### src/rtl/apb_pkg.sv
// Shared APB definitions: FSM state encoding and default bus widths.
package apb_pkg;

    typedef enum logic [1:0] {
        IDLE   = 2'b00,
        SETUP  = 2'b01,
        ACCESS = 2'b10
    } t_apb_state;

    localparam int unsigned APB_ADDR_WIDTH     = 8;
    localparam int unsigned APB_DATA_WIDTH     = 32;
    localparam int unsigned APB_TIMEOUT_CYCLES = 16;

endpackage

### src/rtl/apb_timeout_cnt.sv
// Watchdog counter: expired_o flags the LIMIT-th consecutive enabled cycle.
module apb_timeout_cnt #(
    parameter int unsigned LIMIT = 16
) (
    input  logic clk_i,
    input  logic rst_i,
    input  logic clear_i,
    input  logic count_en_i,
    output logic expired_o
);

    localparam int unsigned CW = $clog2(LIMIT + 1);

    logic [CW-1:0] cnt_q, cnt_d;

    // Flags in the same cycle as the final wait so the abort lands on that edge.
    assign expired_o = count_en_i && (cnt_q == CW'(LIMIT - 1));

    always_comb begin
        cnt_d = cnt_q;
        if (clear_i) begin
            cnt_d = '0;
        end else if (count_en_i && !expired_o) begin
            cnt_d = cnt_q + CW'(1);
        end
    end

    always_ff @(posedge clk_i) begin
        if (rst_i) begin
            cnt_q <= '0;
        end else begin
            cnt_q <= cnt_d;
        end
    end

endmodule

### src/rtl/apb_requester.sv
// APB3 requester: cmd stream -> SETUP/ACCESS transfer -> single-entry response slot.
// Optional ACCESS watchdog enabled by defining APB_TIMEOUT_EN.
module apb_requester
    import apb_pkg::*;
#(
    parameter int unsigned ADDR_WIDTH     = APB_ADDR_WIDTH,
    parameter int unsigned DATA_WIDTH     = APB_DATA_WIDTH,
    parameter int unsigned TIMEOUT_CYCLES = APB_TIMEOUT_CYCLES
) (
    input  logic                  pclk,
    input  logic                  preset,
    input  logic                  cmd_valid,
    output logic                  cmd_ready,
    input  logic                  cmd_write,
    input  logic [ADDR_WIDTH-1:0] cmd_addr,
    input  logic [DATA_WIDTH-1:0] cmd_wdata,
    output logic                  rsp_valid,
    input  logic                  rsp_ready,
    output logic [DATA_WIDTH-1:0] rsp_rdata,
    output logic                  rsp_err,
    output logic [ADDR_WIDTH-1:0] paddr,
    output logic                  psel,
    output logic                  penable,
    output logic                  pwrite,
    output logic [DATA_WIDTH-1:0] pwdata,
    input  logic                  pready,
    input  logic [DATA_WIDTH-1:0] prdata,
    input  logic                  pslverr
);

    t_apb_state            state_q, state_d;
    logic                  psel_q, psel_d;
    logic                  penable_q, penable_d;
    logic                  pwrite_q, pwrite_d;
    logic [ADDR_WIDTH-1:0] paddr_q, paddr_d;
    logic [DATA_WIDTH-1:0] pwdata_q, pwdata_d;
    logic                  rsp_valid_q, rsp_valid_d;
    logic [DATA_WIDTH-1:0] rsp_rdata_q, rsp_rdata_d;
    logic                  rsp_err_q, rsp_err_d;
    logic                  timeout_expired;

`ifdef APB_TIMEOUT_EN
    apb_timeout_cnt #(
        .LIMIT (TIMEOUT_CYCLES)
    ) u_timeout_cnt (
        .clk_i      (pclk),
        .rst_i      (preset),
        .clear_i    (state_q != ACCESS),
        .count_en_i ((state_q == ACCESS) && !pready),
        .expired_o  (timeout_expired)
    );
`else
    assign timeout_expired = 1'b0;
`endif

    assign cmd_ready = (state_q == IDLE) && (!rsp_valid_q || rsp_ready);

    assign psel      = psel_q;
    assign penable   = penable_q;
    assign pwrite    = pwrite_q;
    assign paddr     = paddr_q;
    assign pwdata    = pwdata_q;
    assign rsp_valid = rsp_valid_q;
    assign rsp_rdata = rsp_rdata_q;
    assign rsp_err   = rsp_err_q;

    always_comb begin
        state_d     = state_q;
        psel_d      = psel_q;
        penable_d   = penable_q;
        pwrite_d    = pwrite_q;
        paddr_d     = paddr_q;
        pwdata_d    = pwdata_q;
        rsp_valid_d = rsp_valid_q;
        rsp_rdata_d = rsp_rdata_q;
        rsp_err_d   = rsp_err_q;

        if (rsp_valid_q && rsp_ready) begin
            rsp_valid_d = 1'b0;
        end

        unique case (state_q)
            IDLE: begin
                if (cmd_valid && cmd_ready) begin
                    pwrite_d  = cmd_write;
                    paddr_d   = cmd_addr;
                    pwdata_d  = cmd_wdata;
                    psel_d    = 1'b1;
                    penable_d = 1'b0;
                    state_d   = SETUP;
                end
            end
            SETUP: begin
                penable_d = 1'b1;
                state_d   = ACCESS;
            end
            ACCESS: begin
                // pready wins over a watchdog expiry in the same cycle.
                if (pready) begin
                    rsp_valid_d = 1'b1;
                    rsp_rdata_d = pwrite_q ? '0 : prdata;
                    rsp_err_d   = pslverr;
                    psel_d      = 1'b0;
                    penable_d   = 1'b0;
                    state_d     = IDLE;
                end else if (timeout_expired) begin
                    rsp_valid_d = 1'b1;
                    rsp_rdata_d = '0;
                    rsp_err_d   = 1'b1;
                    psel_d      = 1'b0;
                    penable_d   = 1'b0;
                    state_d     = IDLE;
                end
            end
            default: begin
                psel_d    = 1'b0;
                penable_d = 1'b0;
                state_d   = IDLE;
            end
        endcase
    end

    always_ff @(posedge pclk) begin
        if (preset) begin
            state_q     <= IDLE;
            psel_q      <= 1'b0;
            penable_q   <= 1'b0;
            pwrite_q    <= 1'b0;
            paddr_q     <= '0;
            pwdata_q    <= '0;
            rsp_valid_q <= 1'b0;
            rsp_rdata_q <= '0;
            rsp_err_q   <= 1'b0;
        end else begin
            state_q     <= state_d;
            psel_q      <= psel_d;
            penable_q   <= penable_d;
            pwrite_q    <= pwrite_d;
            paddr_q     <= paddr_d;
            pwdata_q    <= pwdata_d;
            rsp_valid_q <= rsp_valid_d;
            rsp_rdata_q <= rsp_rdata_d;
            rsp_err_q   <= rsp_err_d;
        end
    end

endmodule
### config.mk
export PLATFORM = asap7
export DESIGN_NAME = apb_requester
export DESIGN_NICKNAME = d
export VERILOG_FILES = /design/src/rtl/apb_pkg.sv /design/src/rtl/apb_timeout_cnt.sv /design/src/rtl/apb_requester.sv
export SDC_FILE = /design/constraint.sdc
export NUM_CORES = 1
export LEC_CHECK = 0
export BUFFER_PORTS_ARGS = -buffer_cell BUFx2_ASAP7_75t_R
export CAP_MARGIN = 20
export CORE_UTILIZATION = 40
export CORNER = TC
export CTS_BUF_LIST = BUFx4_ASAP7_75t_R
export CTS_CLUSTER_SIZE = 10
export DETAILED_ROUTE_END_ITERATION = 10
export GPL_ROUTABILITY_DRIVEN = 0
export PLACE_DENSITY_LB_ADDON = 0.05
export SETUP_SLACK_MARGIN = 40.0
export SLEW_MARGIN = 20
export SYNTH_ARGS = -nofsm -noshare
export SYNTH_HDL_FRONTEND = slang
export SYNTH_SLANG_ARGS = --single-unit
### constraint.sdc
# times in ps, capacitances in fF
create_clock -name pclk -period 600 [get_ports pclk]
set_clock_uncertainty 5 [all_clocks]
set_input_delay 120 -clock pclk [delete_from_list [all_inputs] [get_ports pclk]]
set_output_delay 120 -clock pclk [all_outputs]
set_load 2 [all_outputs]
==> flow_summary.json, run 1 <==
{
  "synth_cell_types": 17,
  "startpoint_type": "register",
  "placedInstanceArea_um2": 64.2,
  "drv_slew": 0,
  "ios": 157,
  "hold_class": "reg -> reg",
  "start_util": 0.411,
  "switching_share": 0.296,
  "drtIter0Drc": 128,
  "first_global_vias": 4149,
  "syn-instance-count": 395,
  "dr_wl_m4_um": 156,
  "yosysSeqAreaShare": 0.422,
  "max-cap-violations": 0,
  "cts_made_buffers": 9,
  "track_usage": 0.0844,
  "synthFlopType": "DFFHQNx1",
  "dpl_worst_slack_ps": 180,
  "path_max_fanout": 45,
  "critical_path.slowest_cell": "OA211x2",
  "hpwl_um": 839,
  "die_area_um2": 185,
  "relSlewSlack": 0.343,
  "fin_crit_sh": 0.746,
  "cts_root_buf": "BUFx4",
  "max_freq_mhz": 2230,
  "yosysMostFrequentCell": "INVx1",
  "cts_tree": "built",
  "power.total_mw": 0.330,
  "cts_hold_buf": 0,
  "die_h_um": 13.6,
  "worst_ir_drop_vdd_uv": 1470,
  "placed_cells": 594,
  "pwr-share-comb": 0.220,
  "avgSynthCellArea_um2": 0.136,
  "finalHoldViolCount": 0,
  "p_per_area_nw_per_um2": 4980,
  "cp.arrival_ps": 323,
  "fin_area_um2": 66.2,
  "cts.path.max_buffers": 2,
  "period_needed_ps": 448,
  "netlist_top_cells_area": "DFFHQNx1 (42%), OA31x2 (13%), OA211x2 (9.3%)",
  "finalWirelength_um": 1280,
  "utilization": 0.505,
  "cts_resized": 0,
  "die_w_um": 13.6,
  "drive_above_1_share": 0.551,
  "core_area_um2": 131,
  "vias_per_cell": 6.80,
  "std_cell_rows": 42,
  "synth_top_area_frac": 0.422,
  "finish.net_count": 602,
  "setup_viol": 0,
  "vias": 4161,
  "tightest_slew_ps": 210,
  "insertion_delay_ps": 63,
  "rsz0062_at_grt": "no",
  "path_class": "reg -> out",
  "yosysTopAreaCell": "DFFHQNx1",
  "synth_common_cells": "INVx1 (80), DFFHQNx1 (78), AO21x1 (43), OA211x2 (43)",
  "gr-total-overflow": 0,
  "clkPwrFrac": 0.265,
  "ys_ff_latch": 78,
  "m3_length_um": 544,
  "setup_tns_ps": 0,
  "drc": 0,
  "fin_hold_ws_ps": 72.6,
  "grt_start_max_net_pins": 79,
  "status": "finished, final reports clean",
  "cts.sinks": 78,
  "required_ps": 475,
  "synthToLayoutAreaGrowth_pct": 22.8,
  "p_leak_nw": 59.4,
  "crit_chain": "BUFx3 > OA211x2 > BUFx2",
  "ys_warn_count": 1,
  "critPathCaptureType": "output port",
  "io_buffers": 156,
  "p_switching_mw": 0.0976,
  "drt_pass1_iterations": 3,
  "grt_pass1_wl_um": 1970,
  "synth_nets": 474,
  "final_cells": 612,
  "syn-cell-area_um2": 53.9,
  "ant_nets": 0,
  "clk_pin_slew_worst_paths_ps": 24,
  "wl_m2_um": 495,
  "cts_setup_buffers": 0,
  "p_seq_frac": 0.514,
  "max_stage_delay_ps": 112,
  "post_drt_wl_per_cell_um": 2.09,
  "n_antenna_cell": 0,
  "power.internal_mw": 0.232,
  "h-tree-depth": 3,
  "async_reset_ff_frac": 0,
  "setup_slack_ps": 152
}
## critical path: cells and delay by family (launching register included)
family | cells | cell delay (ps)
buf+inv | 2 | 93
compound gates | 1 | 112
flops | 1 | 51
## power by group through the flow
stage                     sequential, mW  combinational, mW  clock [mW]
after floorplan                    0.175             0.0557           0
after global placement             0.176             0.0722           0
after detailed placement           0.176             0.0722           0
after CTS                          0.170             0.0724      0.0894
after global routing               0.170             0.0765      0.0942
final                              0.170             0.0727      0.0874
## layout by cell type, fill, tap and decap left out
cell type | synthesis | final
BUFx16f | 0 | 1
INVx1 | 80 | 78
NAND2x2 | 1 | 1
AND5x1 | 32 | 32
OA211x2 | 43 | 43
BUFx12 | 0 | 1
INVx2 | 0 | 5
OR4x1 | 1 | 1
BUFx3 | 4 | 4
INVx5 | 0 | 1
INVx3 | 0 | 2
AO21x1 | 43 | 43
AND3x1 | 4 | 4
AND2x2 | 1 | 1
OA21x2 | 34 | 34
BUFx4 | 0 | 9
INVx4 | 0 | 1
BUFx2 | 34 | 156
DFFHQNx1 | 78 | 78
OA31x2 | 32 | 32
NOR2x1 | 1 | 1
## sequential cells by signal (all words and copies together), names as in the netlist
register and count:
paddr 8, psel 1, rsp_rdata 32, pwrite 1, penable 1, rsp_err 1, rsp_valid 1, pwdata 32
state_q 1
## final cells by class
type / instances / area, um2
fill: 733 / 64.9
clock buffer: 9 / 0.919
timing repair buffer: 162 / 12.3
sequential: 78 / 22.7
tap: 84 / 2.45
clock inverter: 7 / 0.510
inverter: 80 / 3.53
multi-input combinational: 192 / 23.8
## routing by layer
| layer | track usage | share of wire | up-vias |
|---|---|---|---|
| M1 | - | - | 1648 |
| M2 | 0.178 | 0.39 | 2147 |
| M3 | 0.150 | 0.42 | 275 |
| M4 | 0.0499 | 0.12 | 91 |
| M5 | 0.0414 | 0.065 | 0 |
| M6 | 0 | 0 | 0 |
| M7 | 0 | 0 | - |
## worst paths after layout
path	end	cells past startpoint	startpoint	slack [ps]
worst min register to register	rsp_err	2	rsp_err	73
worst max-delay path	cmd_ready	3	state_q[0]	152
worst max register to register	paddr[2]	4	state_q[0]	198
worst min-delay path	rsp_err	2	rsp_err	73
## logic make-up after synthesis
kind of cell / count (synthesis) / synth area share
buffers and inverters: 125 / 0.137
flip-flops: 78 / 0.422
AND/OR/NAND/NOR: 40 / 0.0836
AO/OA/AOI/OAI: 152 / 0.357
Note: power is estimated with default switching activity, not from simulation.
==> inputs of run 2 (changes only) <==
Clock period 600 ps to 450 ps, I/O delays scaled along.
==> flow_summary.json, run 2 (synthesis gave the netlist of run 1 again) <==
{
  "finish.net_count": 606,
  "grt_start_max_net_pins": 44,
  "finalHoldViolCount": 0,
  "die_w_um": 13.6,
  "timing.rr.end": "rsp_err",
  "crit_chain": "OA211x2 > BUFx2",
  "critical_path.slowest_cell": "DFFHQNx1",
  "utilization": 0.504,
  "cts.sinks": 78,
  "setup_viol": 0,
  "cts_hold_buf": 0,
  "max_freq_mhz": 2880,
  "seq_area_um2": 22.7,
  "hold_class": "in -> reg",
  "placedInstanceArea_um2": 64.8,
  "required_ps": 355,
  "h-tree-depth": 3,
  "critPathCaptureType": "output port",
  "min_from": "cmd_wdata[23]",
  "die_area_um2": 185,
  "vias": 4096,
  "synthToLayoutAreaGrowth_pct": 22.6,
  "cp.arrival_ps": 252,
  "switching_share": 0.283,
  "cts_root_buf": "BUFx4",
  "clkPwrFrac": 0.253,
  "status": "finished, final reports clean",
  "hpwl_um": 857,
  "fin_crit_sh": 0.771,
  "period_needed_ps": 347,
  "n_antenna_cell": 0,
  "cts.path.max_buffers": 2,
  "cts_resized": 0,
  "max-cap-violations": 0,
  "critPathBufInv": 1,
  "ios": 157,
  "rrSetupSlack_ps": 139,
  "multiInputGateArea_um2": 23.8,
  "std_cell_rows": 42,
  "path_max_fanout": 10,
  "p_leak_nw": 59.2,
  "pwr-share-comb": 0.227,
  "crit_family": "flip-flops",
  "vias_per_cell": 6.67,
  "grt_pass1_wl_um": 1980,
  "p_switching_mw": 0.122,
  "die_h_um": 13.6,
  "ant_nets": 0,
  "gr-total-overflow": 0,
  "drv_slew": 0,
  "fillCellCount": 711,
  "cp_num_cells": 2,
  "fin_area_um2": 66.1,
  "rsz0062_at_grt": "no",
  "io_buffers": 156,
  "clk_pin_slew_worst_paths_ps": 23,
  "drive_above_1_share": 0.553,
  "p_per_area_nw_per_um2": 6540,
  "cts_tree": "built",
  "drt_pass1_iterations": 2,
  "cts_made_buffers": 9,
  "post_drt_wl_per_cell_um": 2.05,
  "r2r-start": "state_q[0]",
  "power.internal_mw": 0.310,
  "hold_end": "pwdata[23]",
  "drc": 0,
  "startpoint_type": "register",
  "layout.cells.most_common": "BUFx2",
  "rr_worst_depth": 5,
  "setup_tns_ps": 0,
  "finalWirelength_um": 1260,
  "insertion_delay_ps": 63,
  "max_stage_delay_ps": 85,
  "track_usage": 0.0856,
  "first_global_vias": 4047,
  "p_seq_frac": 0.521,
  "final_cell_mix": "BUFx2 (156), INVx1 (78), DFFHQNx1 (78)",
  "worst_ir_drop_vdd_uv": 2000,
  "path_class": "reg -> out",
  "core_area_um2": 131,
  "relSlewSlack": 0.520,
  "holdPathStages": 2,
  "cts_setup_buffers": 0,
  "tightest_slew_ps": 154,
  "drtIter0Drc": 91,
  "start_util": 0.411
}
-- run 2: final cells by class --
cell class	count	area share
repair buffers	166	0.187
flip-flops and latches	78	0.344
well taps	84	0.0371
clock inverters	4	0.00353
clock buffers	10	0.0154
multi-input cells	192	0.359
inverters	80	0.0534
-- run 2: per-layer routing --
layer,GRT usage,wire length [um],vias up
M7,0,0,-
M3,0.149,532,287
M6,0,0,0
M5,0.0347,78,0
M2,0.182,482,2064
M4,0.0599,166,91
M1,-,-,1654
-- run 2: per-stage QoR --
step	setup WS, ps	cells	hold slack, ps	power, mW
6_report	103	614	50.7	0.432
5_1_grt	91.9	614	44.8	0.447
3_5_place_dp	141	600	70.8	0.332
3_3_place_gp	143	600	70.7	0.332
4_1_cts	101	614	48.2	0.437
2_1_floorplan	190	395	71.2	0.307
-- run 2: worst max-delay path by stage --
stage                    start             to  slack [ps]
floorplan            rsp_ready      cmd_ready         190
global placement    state_q[0]  rsp_rdata[24]         143
detailed placement  state_q[0]  rsp_rdata[28]         141
CTS                    penable      cmd_ready         101
global route           penable      cmd_ready          92
finish                 penable      cmd_ready         103
-- run 2: power groups by stage --
stage	registers, mW	clock network, mW	logic (mW)
finish	0.225	0.109	0.0980
global route	0.226	0.118	0.104
CTS	0.225	0.113	0.0989
detailed placement	0.234	0	0.0986
global placement	0.234	0	0.0981
floorplan	0.233	0	0.0743
==> inputs of run 3 (changes only) <==
Clock period 450 ps to 300 ps, I/O delays scaled along.
==> flow_summary.json, run 3 (synthesis gave the netlist of run 1 again) <==
{
  "setup_tns_ps": 0,
  "first_global_vias": 4256,
  "drc": 0,
  "post_drt_wl_per_cell_um": 2.11,
  "startpoint_type": "register",
  "fin_hold_ws_ps": 19.7,
  "critPathCaptureType": "output port",
  "grt_start_max_net_pins": 79,
  "drv_slew": 0,
  "die_w_um": 13.6,
  "core_area_um2": 131,
  "fillCellCount": 757,
  "finalWirelength_um": 1330,
  "ios": 157,
  "relSlewSlack": 0.603,
  "max-cap-violations": 0,
  "clk_pin_slew_worst_paths_ps": 26,
  "cts_hold_buf": 0,
  "ant_nets": 0,
  "std_cell_rows": 42,
  "insertion_delay_ps": 64,
  "seq_area_um2": 22.7,
  "tightest_slew_ps": 127,
  "status": "finished, final reports clean",
  "path_max_fanout": 3,
  "finish.net_count": 621,
  "required_ps": 235,
  "drt_pass1_iterations": 2,
  "rsz0062_at_grt": "yes",
  "cts_tree": "built",
  "cts_made_buffers": 9,
  "synthToLayoutAreaGrowth_pct": 26.8,
  "max_freq_mhz": 3670,
  "crit_chain": "OA211x2 > BUFx6f > BUFx6f",
  "worst_ir_drop_vdd_uv": 2960,
  "cts.path.max_buffers": 2,
  "layout.cells.most_common": "BUFx2",
  "h-tree-depth": 3,
  "period_needed_ps": 272,
  "holdPathStages": 2,
  "cp.arrival_ps": 207,
  "setup_viol": 0,
  "drtIter0Drc": 98,
  "finalHoldViolCount": 0,
  "path_class": "reg -> out",
  "final_cell_mix": "BUFx2 (155), DFFHQNx1 (78), INVx1 (77)",
  "track_usage": 0.0892,
  "drive_above_1_share": 0.569,
  "start_util": 0.411,
  "multiInputGateArea_um2": 23.8,
  "die_h_um": 13.6,
  "crit_family": "flip-flops",
  "critPathBufInv": 2,
  "max_stage_delay_ps": 61,
  "die_area_um2": 185,
  "p_leak_nw": 63.2,
  "vias": 4237,
  "fin_crit_sh": 0.908,
  "n_antenna_cell": 0,
  "hold_class": "in -> reg",
  "cpMostUsedCell": "BUFx6f",
  "io_buffers": 156,
  "hpwl_um": 877,
  "gr-total-overflow": 0,
  "grt_pass1_wl_um": 2070,
  "critical_path.slowest_cell": "DFFHQNx1",
  "rr_worst_depth": 5,
  "cp_num_cells": 3,
  "p_per_area_nw_per_um2": 10000,
  "vias_per_cell": 6.71,
  "cts_root_buf": "BUFx4",
  "cts.sinks": 78
}
-- run 3: cell types whose count changed in the layout (fill, tap and decap cells not counted), moves of 3 or more --
cell / before / now
INVx3: 0 / 3
INVx2: 6 / 2
BUFx3: 8 / 15
BUFx4: 10 / 14
BUFx6f: 2 / 8
-- run 3: worst paths after layout --
check | startpoint | end | slack, ps
worst min register to register | rsp_valid | rsp_valid | 75
worst max-delay path | penable | cmd_ready | 28
worst max register to register | penable | paddr[4] | 52
worst min-delay path | cmd_wdata[8] | pwdata[8] | 20
-- run 3: power by group --
group | leakage (nW) | switching [mW] | internal, mW | total, mW
Combinational | 43.9 | 0.0807 | 0.0792 | 0.160
Clock | 1.83 | 0.107 | 0.0821 | 0.189
Sequential | 17.4 | 0.00556 | 0.331 | 0.337
Total | 63.2 | 0.193 | 0.492 | 0.686
-- run 3: cell type report --
type / instances / area share
Clock inverter: 3 / 0.00363
Inverter: 80 / 0.0521
Multi-Input combinational cell: 192 / 0.348
Tap cell: 84 / 0.0358
Sequential cell: 78 / 0.333
Timing Repair Buffer: 181 / 0.209
Clock buffer: 13 / 0.0194
-- run 3: what timing repair did --
action | CTS | global route
endpoints found under the hold margin | 0 | 0
setup buffers | 8 | 0
gates cloned | 2 | 0
pin swaps | 1 | 1
gates resized for setup | 17 | 2
endpoints found under the setup margin | 3 | 21
-- run 3: stage by stage --
stage | instance area [um2] | util | cells | setup WS, ps | power (mW)
after floorplan | 53.9 | - | 395 | 69.2 | 0.460
after global placement | 65.4 | 0.499 | 605 | 56.7 | 0.502
after detailed placement | 65.4 | 0.499 | 605 | 55.7 | 0.502
after CTS | 68.3 | 0.521 | 631 | 24.1 | 0.691
after global routing | 68.3 | 0.521 | 631 | 18.4 | 0.708
final | 68.3 | 0.521 | 631 | 27.5 | 0.686
-- run 3: worst reg2reg max path: cells and delay by family, from the launching register on --
family | cells | stage delay (ps)
AO/OA/AOI/OAI | 3 | 120
buffers and inverters | 2 | 57
flip-flops | 1 | 61
-- run 3: routing by layer --
metal / vias to the layer above / wire [um] / track usage
M1: 1686 / - / -
M7: - / 0 / 0
M3: 271 / 578 / 0.162
M6: 0 / 0 / 0
M2: 2183 / 508 / 0.188
M5: 0 / 89 / 0.0450
M4: 97 / 158 / 0.0475
